`config.mk`:
```
export PLATFORM = asap7
export DESIGN_NAME = hazard_forward_unit
export DESIGN_NICKNAME = d
export VERILOG_FILES = /design/src/rtl/pipe_ctrl_pkg.sv /design/src/rtl/sat_counter.sv /design/src/rtl/hazard_forward_unit.sv
export SDC_FILE = /design/constraint.sdc
export NUM_CORES = 1
export LEC_CHECK = 0
export ABC_CLOCK_PERIOD_IN_PS = 660
export BUFFER_PORTS_ARGS = -buffer_cell BUFx4_ASAP7_75t_R
export CORE_MARGIN = 0.5
export CORE_UTILIZATION = 40
export CORNER = WC
export DETAILED_ROUTE_END_ITERATION = 10
export PLACE_DENSITY = 0.65
export SYNTH_ARGS = -nofsm -noshare
export SYNTH_HDL_FRONTEND = slang
export SYNTH_HIERARCHICAL = 1
export SYNTH_MINIMUM_KEEP_SIZE = 0
export SYNTH_SLANG_ARGS = --single-unit
```
`constraint.sdc`:
```
# times in ps, capacitances in fF
create_clock -name clk -period 660 [get_ports clk]
set_input_delay 132 -clock clk [delete_from_list [all_inputs] [get_ports clk]]
set_output_delay 132 -clock clk [all_outputs]
set_load 10 [all_outputs]
```
`src/rtl/pipe_ctrl_pkg.sv`:
```
// Shared pipeline-control encodings: forwarding-mux selects and result-source selects.
// Imported by the ID/EX register, the execute operand muxes and the hazard/forward unit.
package pipe_ctrl_pkg;

  localparam logic [1:0] FWD_NONE = 2'b00;
  localparam logic [1:0] FWD_WB   = 2'b01;
  localparam logic [1:0] FWD_MEM  = 2'b10;

  localparam logic [1:0] RES_ALU  = 2'b00;
  localparam logic [1:0] RES_LOAD = 2'b01;
  localparam logic [1:0] RES_PC4  = 2'b10;

endpackage

```
`src/rtl/sat_counter.sv`:
```
// Saturating event counter that holds at all-ones instead of wrapping.
// Latency: q reflects inc one cycle later; rst takes priority over clr, and clr over inc.
module sat_counter #(
  parameter int W = 32
) (
  input  logic         clk,
  input  logic         rst,
  input  logic         clr,
  input  logic         inc,
  output logic [W-1:0] q
);

  always_ff @(posedge clk) begin
    if (rst) begin
      q <= '0;
    end else if (clr) begin
      q <= '0;
    end else if (inc && (q != {W{1'b1}})) begin
      q <= q + 1'b1;
    end
  end

endmodule

```
`src/rtl/hazard_forward_unit.sv`:
```
// Operand forwarding, load-use stall and branch flush control, with stall/flush event counters.
// Latency: controls are combinational (0 cycles); M/W shadows and counters update on posedge.
module hazard_forward_unit
  import pipe_ctrl_pkg::*;
#(
  parameter int CNT_W  = 32,
  parameter int REG_AW = 5
) (
  input  logic              clk,
  input  logic              rst,
  input  logic [REG_AW-1:0] Rs1D,
  input  logic [REG_AW-1:0] Rs2D,
  input  logic [REG_AW-1:0] Rs1E,
  input  logic [REG_AW-1:0] Rs2E,
  input  logic [REG_AW-1:0] RdE,
  input  logic              RegWriteE,
  input  logic [1:0]        ResultSrcE,
  input  logic              PCSrcE,
  input  logic              cnt_clr,
  output logic [1:0]        ForwardAE,
  output logic [1:0]        ForwardBE,
  output logic              StallF,
  output logic              StallD,
  output logic              FlushD,
  output logic              FlushE,
  output logic [CNT_W-1:0]  StallCount,
  output logic [CNT_W-1:0]  FlushCount
);

  logic [REG_AW-1:0] RdM, RdW;
  logic              RegWriteM, RegWriteW;
  logic              lw_stall;
  logic              eff_stall;

  // Bubbles reach here as RegWriteE=0 from the cleared ID/EX, so the shadows never stall.
  always_ff @(posedge clk) begin
    if (rst) begin
      RdM       <= '0;
      RdW       <= '0;
      RegWriteM <= 1'b0;
      RegWriteW <= 1'b0;
    end else begin
      RdM       <= RdE;
      RegWriteM <= RegWriteE;
      RdW       <= RdM;
      RegWriteW <= RegWriteM;
    end
  end

  function automatic logic [1:0] fwd_sel(
    input logic [REG_AW-1:0] src,
    input logic [REG_AW-1:0] rd_m,
    input logic              we_m,
    input logic [REG_AW-1:0] rd_w,
    input logic              we_w
  );
    if (we_m && (rd_m != '0) && (rd_m == src)) begin
      return FWD_MEM;
    end else if (we_w && (rd_w != '0) && (rd_w == src)) begin
      return FWD_WB;
    end
    return FWD_NONE;
  endfunction

  assign lw_stall  = (ResultSrcE == RES_LOAD) && RegWriteE && (RdE != '0) &&
                     ((RdE == Rs1D) || (RdE == Rs2D));
  // A taken branch squashes the Decode instruction, so its load-use hazard is moot.
  assign eff_stall = lw_stall && !PCSrcE;

  always_comb begin
    ForwardAE = FWD_NONE;
    ForwardBE = FWD_NONE;
    StallF    = 1'b0;
    StallD    = 1'b0;
    FlushD    = 1'b0;
    FlushE    = 1'b0;
    if (rst) begin
      FlushD = 1'b1;
      FlushE = 1'b1;
    end else begin
      ForwardAE = fwd_sel(Rs1E, RdM, RegWriteM, RdW, RegWriteW);
      ForwardBE = fwd_sel(Rs2E, RdM, RegWriteM, RdW, RegWriteW);
      if (PCSrcE) begin
        FlushD = 1'b1;
        FlushE = 1'b1;
      end else if (lw_stall) begin
        StallF = 1'b1;
        StallD = 1'b1;
        FlushE = 1'b1;
      end
    end
  end

  sat_counter #(.W(CNT_W)) u_stall_cnt (
    .clk (clk),
    .rst (rst),
    .clr (cnt_clr),
    .inc (eff_stall),
    .q   (StallCount)
  );

  sat_counter #(.W(CNT_W)) u_flush_cnt (
    .clk (clk),
    .rst (rst),
    .clr (cnt_clr),
    .inc (PCSrcE),
    .q   (FlushCount)
  );

endmodule

```
After elaboration in Yosys (flattened, before gate mapping). Index checks and enable logic that the tools add are counted.

Add/subtract/negate cells: 2. Equality and inequality tests: 9. Mux-type cells: 21. Reductions and logical operators: 18.

Operator list (number): adder 32 x 1 -> 32 bit (second input constant) (2); != test 32 bit (second input constant) (2); equality test 5 bit (6); 2-to-1 mux 2 bit (8); nonzero test 5 bit (3); 2-to-1 mux 1 bit (13); logical AND 1 bit (12); equality test 2 x 1 -> 1 bit (second input constant) (1); OR reduction 2 bit (1); zero test 1 bit (1); logical OR 1 bit (1).

Bits in registers: 76. Bits of input ports: 32. Output and inout port bits: 72.

Longest topological paths before layout. Gate-level depths: netlist of run 1.

Depth after elaboration: 8. Depth in mapped cells: 10.

By module. Netlist of run 1, hierarchy kept.

Modules (own cells, without submodules): sat_counter (instances 2, cells each 200, area each 25.238 µm², seq. area each 9.331 µm²); hazard_forward_unit (instances 1, cells each 83, area each 12.160 µm², seq. area each 3.499 µm²).

Least setup slack after synthesis of run 1. No wires, ideal clock.

Kind: input to register. Start: input RdE[1]. End: register u_stall_cnt.q[26]. Library setup time: 8.5 ps. Arrival: 605.0 ps. Required time: 651.5 ps. Path slack: 46.5 ps. Stages: 10. Path buffers: 1. Cell sequence: XNOR2x2 -> AND5x1 -> OA21x2 -> AND2x2 -> INVx1 -> OR3x1 -> OR4x1 -> OR3x1 -> OA211x2 -> BUFx2.

Longest elaborated chain between the ends: 5.

Ends and longest elaborated chain: from (decl) (line hazard_forward_unit.sv:15) `input logic [REG_AW-1:0] RdE,`; equality test 5 bit or nonzero test 5 bit (tied branches) (line hazard_forward_unit.sv:66, hazard_forward_unit.sv:65); logical OR 1 bit or logical AND 1 bit (tied branches) (line hazard_forward_unit.sv:66, hazard_forward_unit.sv:65); logical AND 1 bit (*) (line hazard_forward_unit.sv:65) `assign lw_stall = (ResultSrcE == RES_LOAD) && RegWriteE && (RdE != '0) &&`; logical AND 1 bit (*) (line hazard_forward_unit.sv:68) `assign eff_stall = lw_stall && !PCSrcE;`; via eff_stall (line hazard_forward_unit.sv:33) `logic eff_stall;`; logical AND 1 bit (*) (line sat_counter.sv:18) `end else if (inc && (q != {W{1'b1}})) begin`; to (signal assigned) (line sat_counter.sv:19) `q <= q + 1'b1;`; to (decl) (line sat_counter.sv:10) `output logic [W-1:0] q`.

Mark *: on every way through the listed nets, which the timed path passes. The rest lies on a longest branch. A chain may end at the register's enable or synchronous reset.

Worst setup path in the final report of run 1.
Start: register RdM[2]. End: output ForwardAE[0].

Longest elaborated chain between the ends: 7.

Ends and longest elaborated chain: from (decl) (line hazard_forward_unit.sv:30) `logic [REG_AW-1:0] RdM, RdW;`; from (signal assigned) (line hazard_forward_unit.sv:43) `RdM <= RdE;`; nonzero test 5 bit (line hazard_forward_unit.sv:57) `if (we_m && (rd_m != '0) && (rd_m == src)) begin`; logical AND 1 bit (line hazard_forward_unit.sv:57); logical AND 1 bit (*) (line hazard_forward_unit.sv:57); 2-to-1 mux 1 bit (line hazard_forward_unit.sv:57); 2-to-1 mux 1 bit (line hazard_forward_unit.sv:77) `if (rst) begin`; 2-to-1 mux 2 bit (*) (line hazard_forward_unit.sv:62) `return FWD_NONE;`; 2-to-1 mux 2 bit (*) (line hazard_forward_unit.sv:77); to (decl) (line hazard_forward_unit.sv:20) `output logic [1:0] ForwardAE,`.

Mark *: on every way between the ends. The rest lies on a longest branch, timed or not. The select of a mux whose other input is x is not followed.

==> results.cfg, run 1 <==
[detailed_routing]
firstDrtPassIters = 3
wire_per_inst_um = 1.91
drc = 0
via_per_inst = 6.90
vias = 4633
drt_iter0_drc = 66
antenna_left = 0
wl_um = 1280

[power_and_ir_drop]
p_leak_uw = 1.10
peakVddDrop_mv = 0.868
finalPower_uw = 197
powerDensity_nw_per_um2 = 2630

[die]
dieArea_um2 = 183
fp.dieW_um = 13.5
core_area_um2 = 154
start_util_pct = 40.6
rows = 46
die_height_um = 13.5
num_io_pins = 104

[sta]
rsz0062_at_grt = false
hold_viol_final = 0
skew_ps = 6.37
drv_slew = 0
period_minus_slack_ps = 586
slew_headroom_pct = 24.9
tns_ps = 0
whs_ps = 80.5
fmax_ghz = 1.71
worst_slew_pin_slew_ps = 240
setup_viol = 0
period_share_pct = 88.8
fin_ws_ps = 74.1

[clock_tree]
hold_buffers = 0
clk_pin_slew_worst_paths_ps = 34
clk_root_buffer_cell = BUFx4
cts_made_buffers = 9
htreeDepth = 3
clock-sinks = 76
cts_resized = 0
clk_latency_ps = 93
cts_tree = built
postCtsSetupRepairBufs = 0
cts.path.max_buffers = 2

[run]
maxCapViolCount = 0

[placed_design]
place_ws_ps = 22.2
placed_area_um2 = 73.4
gp_congestion = 0.563
port_buffers = 103
hpwl_um = 1000

[final_layout]
layout_commonest_cell = BUFx4
final_cell_mix = 112 x BUFx4, 76 x DFFHQNx1, 71 x INVx1
layout-drive-gt1-share_pct = 43.2
multi_input_area_um2 = 34.4
fillers = 811
final_nets = 606
stdcell_area_um2 = 75.1
seq_area_um2 = 22.2
diodes = 0
area_delta_synth_final_pct = 19.9

[yosys]
ys_seq_elements = 76
yosysSeqAreaShare_pct = 35.4
synth_fp_nets = 515
yosys.cell_types.count = 31
yosys_warnings = 34
syn_area_um2 = 62.6
syn_avg_cell_area_um2 = 0.130
synth_cells = 483

[worst_setup_path]
slowest_delay_ps = 113
crit_fanout = 4
crit_arrival_ps = 454
reg2reg_from = u_flush_cnt/q[9]
critPathKind = register to output pin
crit_chain = XNOR2x1 > OR3x1 > OR4x1 > AND4x1 > BUFx4
path_delay_family = simple AND/OR/NAND/NOR gates
reg2reg_depth = 7
worst_setup_path_start_kind = register
r2r_end = u_flush_cnt/q[3]
path_buf_inv = 1
cpMaxStageDelayCell = DFFHQNx1
cp-end-kind = output pin
r2r_setup_slack_ps = 114
critical_path_required_ps = 528

[global_routing]
grt_pass1_vias = 4453
grt_usage_pct = 8.66
grt_pass1_wl_um = 2020
overflow = 0
grt_max_degree = 23

[min_path]
hold_class = input pin to register
hold_depth = 2
hold_end = RegWriteM
hold_start = RegWriteE

[run_status]
status = finished, final reports clean
==> routing by layer <==
layer	up-vias	GRT usage, %	routed length (µm)
M4	93	2.61	90
M7	-	0	0
M3	263	17.6	644
M6	0	0	0
M1	1827	-	-
M2	2448	18.3	480
M5	2	3.64	64
==> cell usage after synthesis, drive strengths merged <==
| library cell | instances | area, µm² |
|---|---|---|
| DFFHQN | 76 | 22.2 |
| INV | 71 | 3.11 |
| OR4 | 44 | 4.58 |
| XNOR2 | 38 | 6.18 |
| BUF | 31 | 3.00 |
| AND2 | 25 | 2.19 |
| OR3 | 22 | 1.92 |
| OAI21 | 20 | 2.33 |
| OR2 | 20 | 1.81 |
| AND3 | 19 | 1.71 |
| NOR2 | 18 | 1.57 |
| OR5 | 15 | 1.78 |
| OA211 | 12 | 1.40 |
| AND4 | 11 | 1.15 |
| OA21 | 11 | 1.12 |
| XOR2 | 10 | 1.60 |
| NAND2 | 8 | 0.700 |
| AOI211 | 7 | 1.22 |
| AND5 | 6 | 0.700 |
| AOI21 | 6 | 0.700 |
| NOR3 | 6 | 0.962 |
| AO21 | 5 | 0.437 |
| OAI22 | 2 | 0.292 |
==> where the power goes <==
part           internal [µW]  switching, µW  total (µW)
sequential               107           1.14         109
combinational           10.6           7.57        19.0
clock                   32.8           36.6        69.5
==> how the worst max path moves through the flow <==
stage / from / to / slack [ps] / cells past startpoint
global placement: RdE[1] / u_stall_cnt/q[26] / 28 / 10
detailed placement: RdE[1] / u_stall_cnt/q[26] / 22 / 10
finish: RdM[2] / ForwardAE[0] / 74 / 5
CTS: RdM[2] / ForwardAE[0] / 71 / 5
global route: RdM[2] / ForwardAE[0] / 62 / 5
floorplan: RdE[1] / u_stall_cnt/q[26] / 47 / 10
==> flip-flops by register name, summed over array words and instances, names as in the netlist <==
register and cells:
u_flush_cnt/q 32, RdM 5, RegWriteW 1, RdW 5, RegWriteM 1, u_stall_cnt/q 32
==> per-stage QoR <==
| stage | instances | util, % |
|---|---|---|
| after CTS | 671 | 48.7 |
| final | 671 | 48.7 |
| after floorplan | 483 | - |
| after global routing | 671 | 48.7 |
| after detailed placement | 655 | 47.6 |
| after global placement | 655 | 47.6 |
==> area by class of cell <==
type | count | area share (%)
well taps | 92 | 3.57
inverters | 71 | 4.14
clock inverters | 3 | 0.291
repair buffers | 111 | 14.8
flip-flops and latches | 76 | 29.5
clock buffers | 13 | 1.96
multi-input cells | 305 | 45.8
==> cells by family after synthesis <==
group | Yosys count | share of synthesized area, %
AOI/OAI and AO/OA | 63 | 12.0
xor gates and xnor gates | 48 | 12.4
buffers and inverters | 102 | 9.75
DFF | 76 | 35.4
and+or+nand+nor | 194 | 30.4
No activity file was read; power rests on OpenSTA's default activity.
==> run 2: changes to the inputs <==
- CORE_ASPECT_RATIO: not set -> 0.6
- CORE_UTILIZATION: 40 -> 45
- PLACE_DENSITY: 0.65 -> 0.71
==> run 2 against run 1 <==
Effect of this change: cell count shrank 3.7%; critical path depth is the same; combinational power is essentially flat; sequential cell count is the same; non-clock buffer count grew 1; worst setup slack lost 9.9 ps; routed wire length grew 5.2%; clock-buffer cell count grew 1; maximum frequency shrank 1.7%.
==> results.cfg, run 2 (same netlist as run 1, synthesis figures left out) <==
[worst_setup_path]
reg2reg_from = u_flush_cnt/q[9]
slowest_delay_ps = 114
critPathKind = register to output pin
cpMaxStageDelayCell = DFFHQNx1
path_buf_inv = 1
worst_setup_path_start_kind = register
crit_arrival_ps = 464
critical_path_required_ps = 528
path_delay_family = simple AND/OR/NAND/NOR gates
crit_fanout = 4
cp-end-kind = output pin
critPathLaunch = RdM[2]
crit_chain = XNOR2x1 > OR3x1 > OR4x1 > AND4x1 > BUFx4

[sta]
slew_headroom_pct = 32.4
fmax_ghz = 1.68
whs_ps = 79.1
worst_slew_pin_slew_ps = 216
setup_viol = 0
drv_slew = 0
rsz0062_at_grt = false
fin_ws_ps = 64.2
period_minus_slack_ps = 596
period_share_pct = 90.3
tns_ps = 0
hold_viol_final = 0
skew_ps = 6.78

[run_status]
status = finished, final reports clean

[placed_design]
gp_congestion = 0.562
placed_area_um2 = 72.7
port_buffers = 103
place_ws_ps = 17.4
hpwl_um = 1070

[detailed_routing]
firstDrtPassIters = 3
vias = 4745
wl_um = 1350
antenna_left = 0
drc = 0
drt_iter0_drc = 67
wire_per_inst_um = 2.09
via_per_inst = 7.35

[clock_tree]
clock-sinks = 76
hold_buffers = 0
cts_resized = 0
clk_latency_ps = 93
clk_pin_slew_worst_paths_ps = 36
cts_tree = built
cts.path.max_buffers = 2
cts_made_buffers = 9
postCtsSetupRepairBufs = 0
clk_root_buffer_cell = BUFx4
htreeDepth = 3

[global_routing]
grt_pass1_vias = 4301
overflow = 0
grt_usage_pct = 10.2
grt_pass1_wl_um = 2120
grt_max_degree = 22

[die]
num_io_pins = 104
core_area_um2 = 135
fp.dieW_um = 16.2
rows = 33
die_height_um = 10.1
dieArea_um2 = 165
start_util_pct = 46.3

[final_layout]
final_nets = 607
layout_commonest_cell = BUFx4
diodes = 0
stdcell_area_um2 = 74.4
layout-drive-gt1-share_pct = 43.3
final_cell_mix = 112 x BUFx4, 76 x DFFHQNx1, 71 x INVx1
area_delta_synth_final_pct = 18.9
top_regs = u_flush_cnt/q (32), u_stall_cnt/q (32)

[run]
maxCapViolCount = 0

[power_and_ir_drop]
peakVddDrop_mv = 0.911
finalPower_uw = 198
powerDensity_nw_per_um2 = 2660
p_leak_uw = 1.11

[min_path]
hold_start = RegWriteM
hold_class = register to register
-- run 2: area by class of cell --
| type | count | area [µm²] |
|---|---|---|
| sequential | 76 | 22.2 |
| clock buffer | 14 | 1.55 |
| clock inverter | 2 | 0.175 |
| multi-input combinational | 305 | 34.4 |
| tap | 66 | 1.92 |
| inverter | 71 | 3.11 |
| timing repair buffer | 112 | 11.2 |
| fill | 688 | 60.8 |
-- run 2: per-stage QoR --
step,instances,util [%]
after floorplan,483,-
final,646,55.1
after global placement,630,53.8
after global routing,646,55.1
after detailed placement,630,53.8
after CTS,646,55.1
-- run 2: metal layers --
layer / GRT usage [%] / share of wire (%) / up-vias / routed length [µm]
M7: 0 / 0 / - / 0
M6: 0 / 0 / 0 / 0
M5: 2.09 / 2.1 / 0 / 28
M4: 4.39 / 13 / 52 / 181
M3: 15.7 / 39 / 367 / 521
M2: 28.1 / 46 / 2496 / 615
M1: - / - / 1830 / -
-- run 2: power breakdown --
group          internal (µW)  total [µW]  switching [µW]  leakage (µW)
logic                   10.6        19.0            7.57         0.883
registers                107         109            1.17         0.194
clock network           33.0        70.4            37.4        0.0285
total                    151         198            46.1          1.11
-- run 2: path summary, 6_finish.rpt --
| path | cells past startpoint | end | slack, ps |
|---|---|---|---|
| setup / recovery | 5 | ForwardAE[0] | 64 |
| hold / removal | 1 | RegWriteW | 79 |
| setup reg to reg | 7 | u_flush_cnt/q[6] | 106 |
| hold reg to reg | 1 | RegWriteW | 79 |
-- run 2: worst reg2reg max path, stage delays in order (launching register included) --
cell and delay, ps:
DFFHQNx1 118, OR4x1 101, NOR3x1 47, AND4x1 84, BUFx2 58, OR3x1 53
XNOR2x2 47, AND2x2 29
==> run 3: changes to the inputs <==
- CORE_ASPECT_RATIO: 0.6 -> 1.1
- SKIP_LAST_GASP: not set -> 1
==> run 3 against run 2 <==
Effect of this change: critical path depth unchanged; combinational power is essentially flat; clock skew down 0.55 ps; routed wire length shrank 8.4%; die area is 0.47% lower; global-route usage down 0.78 points; sequential cell count stayed put; critical endpoint unchanged; worst setup slack better by 14 ps.
==> results.cfg, run 3 (same netlist as run 1, synthesis figures left out) <==
[power_and_ir_drop]
powerDensity_nw_per_um2 = 2620
p_leak_uw = 1.10
finalPower_uw = 196
peakVddDrop_mv = 1.51

[global_routing]
grt_usage_pct = 9.43
grt_max_degree = 20
grt_pass1_wl_um = 1980
grt_pass1_vias = 4398
overflow = 0

[worst_setup_path]
critPathKind = register to output pin
cp-end-kind = output pin
crit_arrival_ps = 450
worst_setup_path_start_kind = register
critical_path_required_ps = 528
crit_fanout = 4

[sta]
period_share_pct = 88.1
setup_viol = 0
drv_slew = 0
hold_viol_final = 0
slew_headroom_pct = 34.1
fin_ws_ps = 78.3
tns_ps = 0
fmax_ghz = 1.72
skew_ps = 6.23
rsz0062_at_grt = false
period_minus_slack_ps = 582
worst_slew_pin_slew_ps = 211

[clock_tree]
htreeDepth = 3
postCtsSetupRepairBufs = 0
cts_made_buffers = 9
cts_resized = 0
clock-sinks = 76
clk_pin_slew_worst_paths_ps = 33
hold_buffers = 0
clk_root_buffer_cell = BUFx4
cts_tree = built
clk_latency_ps = 92
cts.path.max_buffers = 2

[die]
dieArea_um2 = 164
die_height_um = 13.4
rows = 45
core_area_um2 = 136
start_util_pct = 46.1
fp.dieW_um = 12.2
num_io_pins = 104

[placed_design]
gp_congestion = 0.570
hpwl_um = 970
port_buffers = 103
place_ws_ps = 23.4

[detailed_routing]
vias = 4592
via_per_inst = 6.87
wire_per_inst_um = 1.85
wl_um = 1230
firstDrtPassIters = 4
drt_iter0_drc = 96
drc = 0
antenna_left = 0

[final_layout]
layout-drive-gt1-share_pct = 43.1
area_delta_synth_final_pct = 19.7
layout_commonest_cell = BUFx4
final_cell_mix = 112 x BUFx4, 76 x DFFHQNx1, 71 x INVx1
utilization_pct = 55.2
top_regs = u_flush_cnt/q (32), u_stall_cnt/q (32)
fillers = 697
diodes = 0
final_nets = 605

[min_path]
hold_class = register to register

[run_status]
status = finished, final reports clean

[run]
maxCapViolCount = 0
-- run 3: final cells by class --
type | instances | area (µm²) | share of cell area, %
well taps | 90 | 2.62 | 3.50
clock buffers | 16 | 1.69 | 2.26
repair buffers | 110 | 11.0 | 14.7
multi-input cells | 305 | 34.4 | 45.8
flip-flops and latches | 76 | 22.2 | 29.6
inverters | 71 | 3.11 | 4.14
-- run 3: report_power, final --
part	switching (µW)	internal (µW)
Sequential	1.14	108
Combinational	7.48	10.6
Clock	34.6	33.9
Total	43.2	152
-- run 3: metal layers --
| layer | routed length [µm] | share of wire (%) | global-route usage, % |
|---|---|---|---|
| M7 | 0 | 0 | 0 |
| M6 | 0 | 0 | 0 |
| M4 | 80 | 6.5 | 2.40 |
| M2 | 460 | 37 | 19.7 |
| M3 | 631 | 51 | 19.5 |
| M5 | 61 | 4.9 | 4.14 |
-- run 3: final timing paths --
check / startpoint / slack (ps) / depth (start not counted) / end
max: RdM[0] / 78 / 5 / ForwardAE[0]
min reg2reg: RegWriteM / 78 / 1 / RegWriteW
min: RegWriteM / 78 / 1 / RegWriteW
max reg2reg: u_stall_cnt/q[9] / 119 / 7 / u_stall_cnt/q[6]
-- run 3: per-stage QoR --
stage	cell area (µm²)	hold slack, ps	cells
after floorplan	62.6	77.5	483
after global routing	75.0	72.1	668
after detailed placement	73.3	80.4	652
final	75.0	77.9	668
after global placement	73.3	80.4	652
after CTS	75.0	76.9	668
-- run 3: critical path, stage by stage, from the launching register on --
cell      delay, ps
DFFHQNx1        113
XNOR2x1          45
OR3x1            48
OR4x1            69
AND4x1           29
BUFx4            54
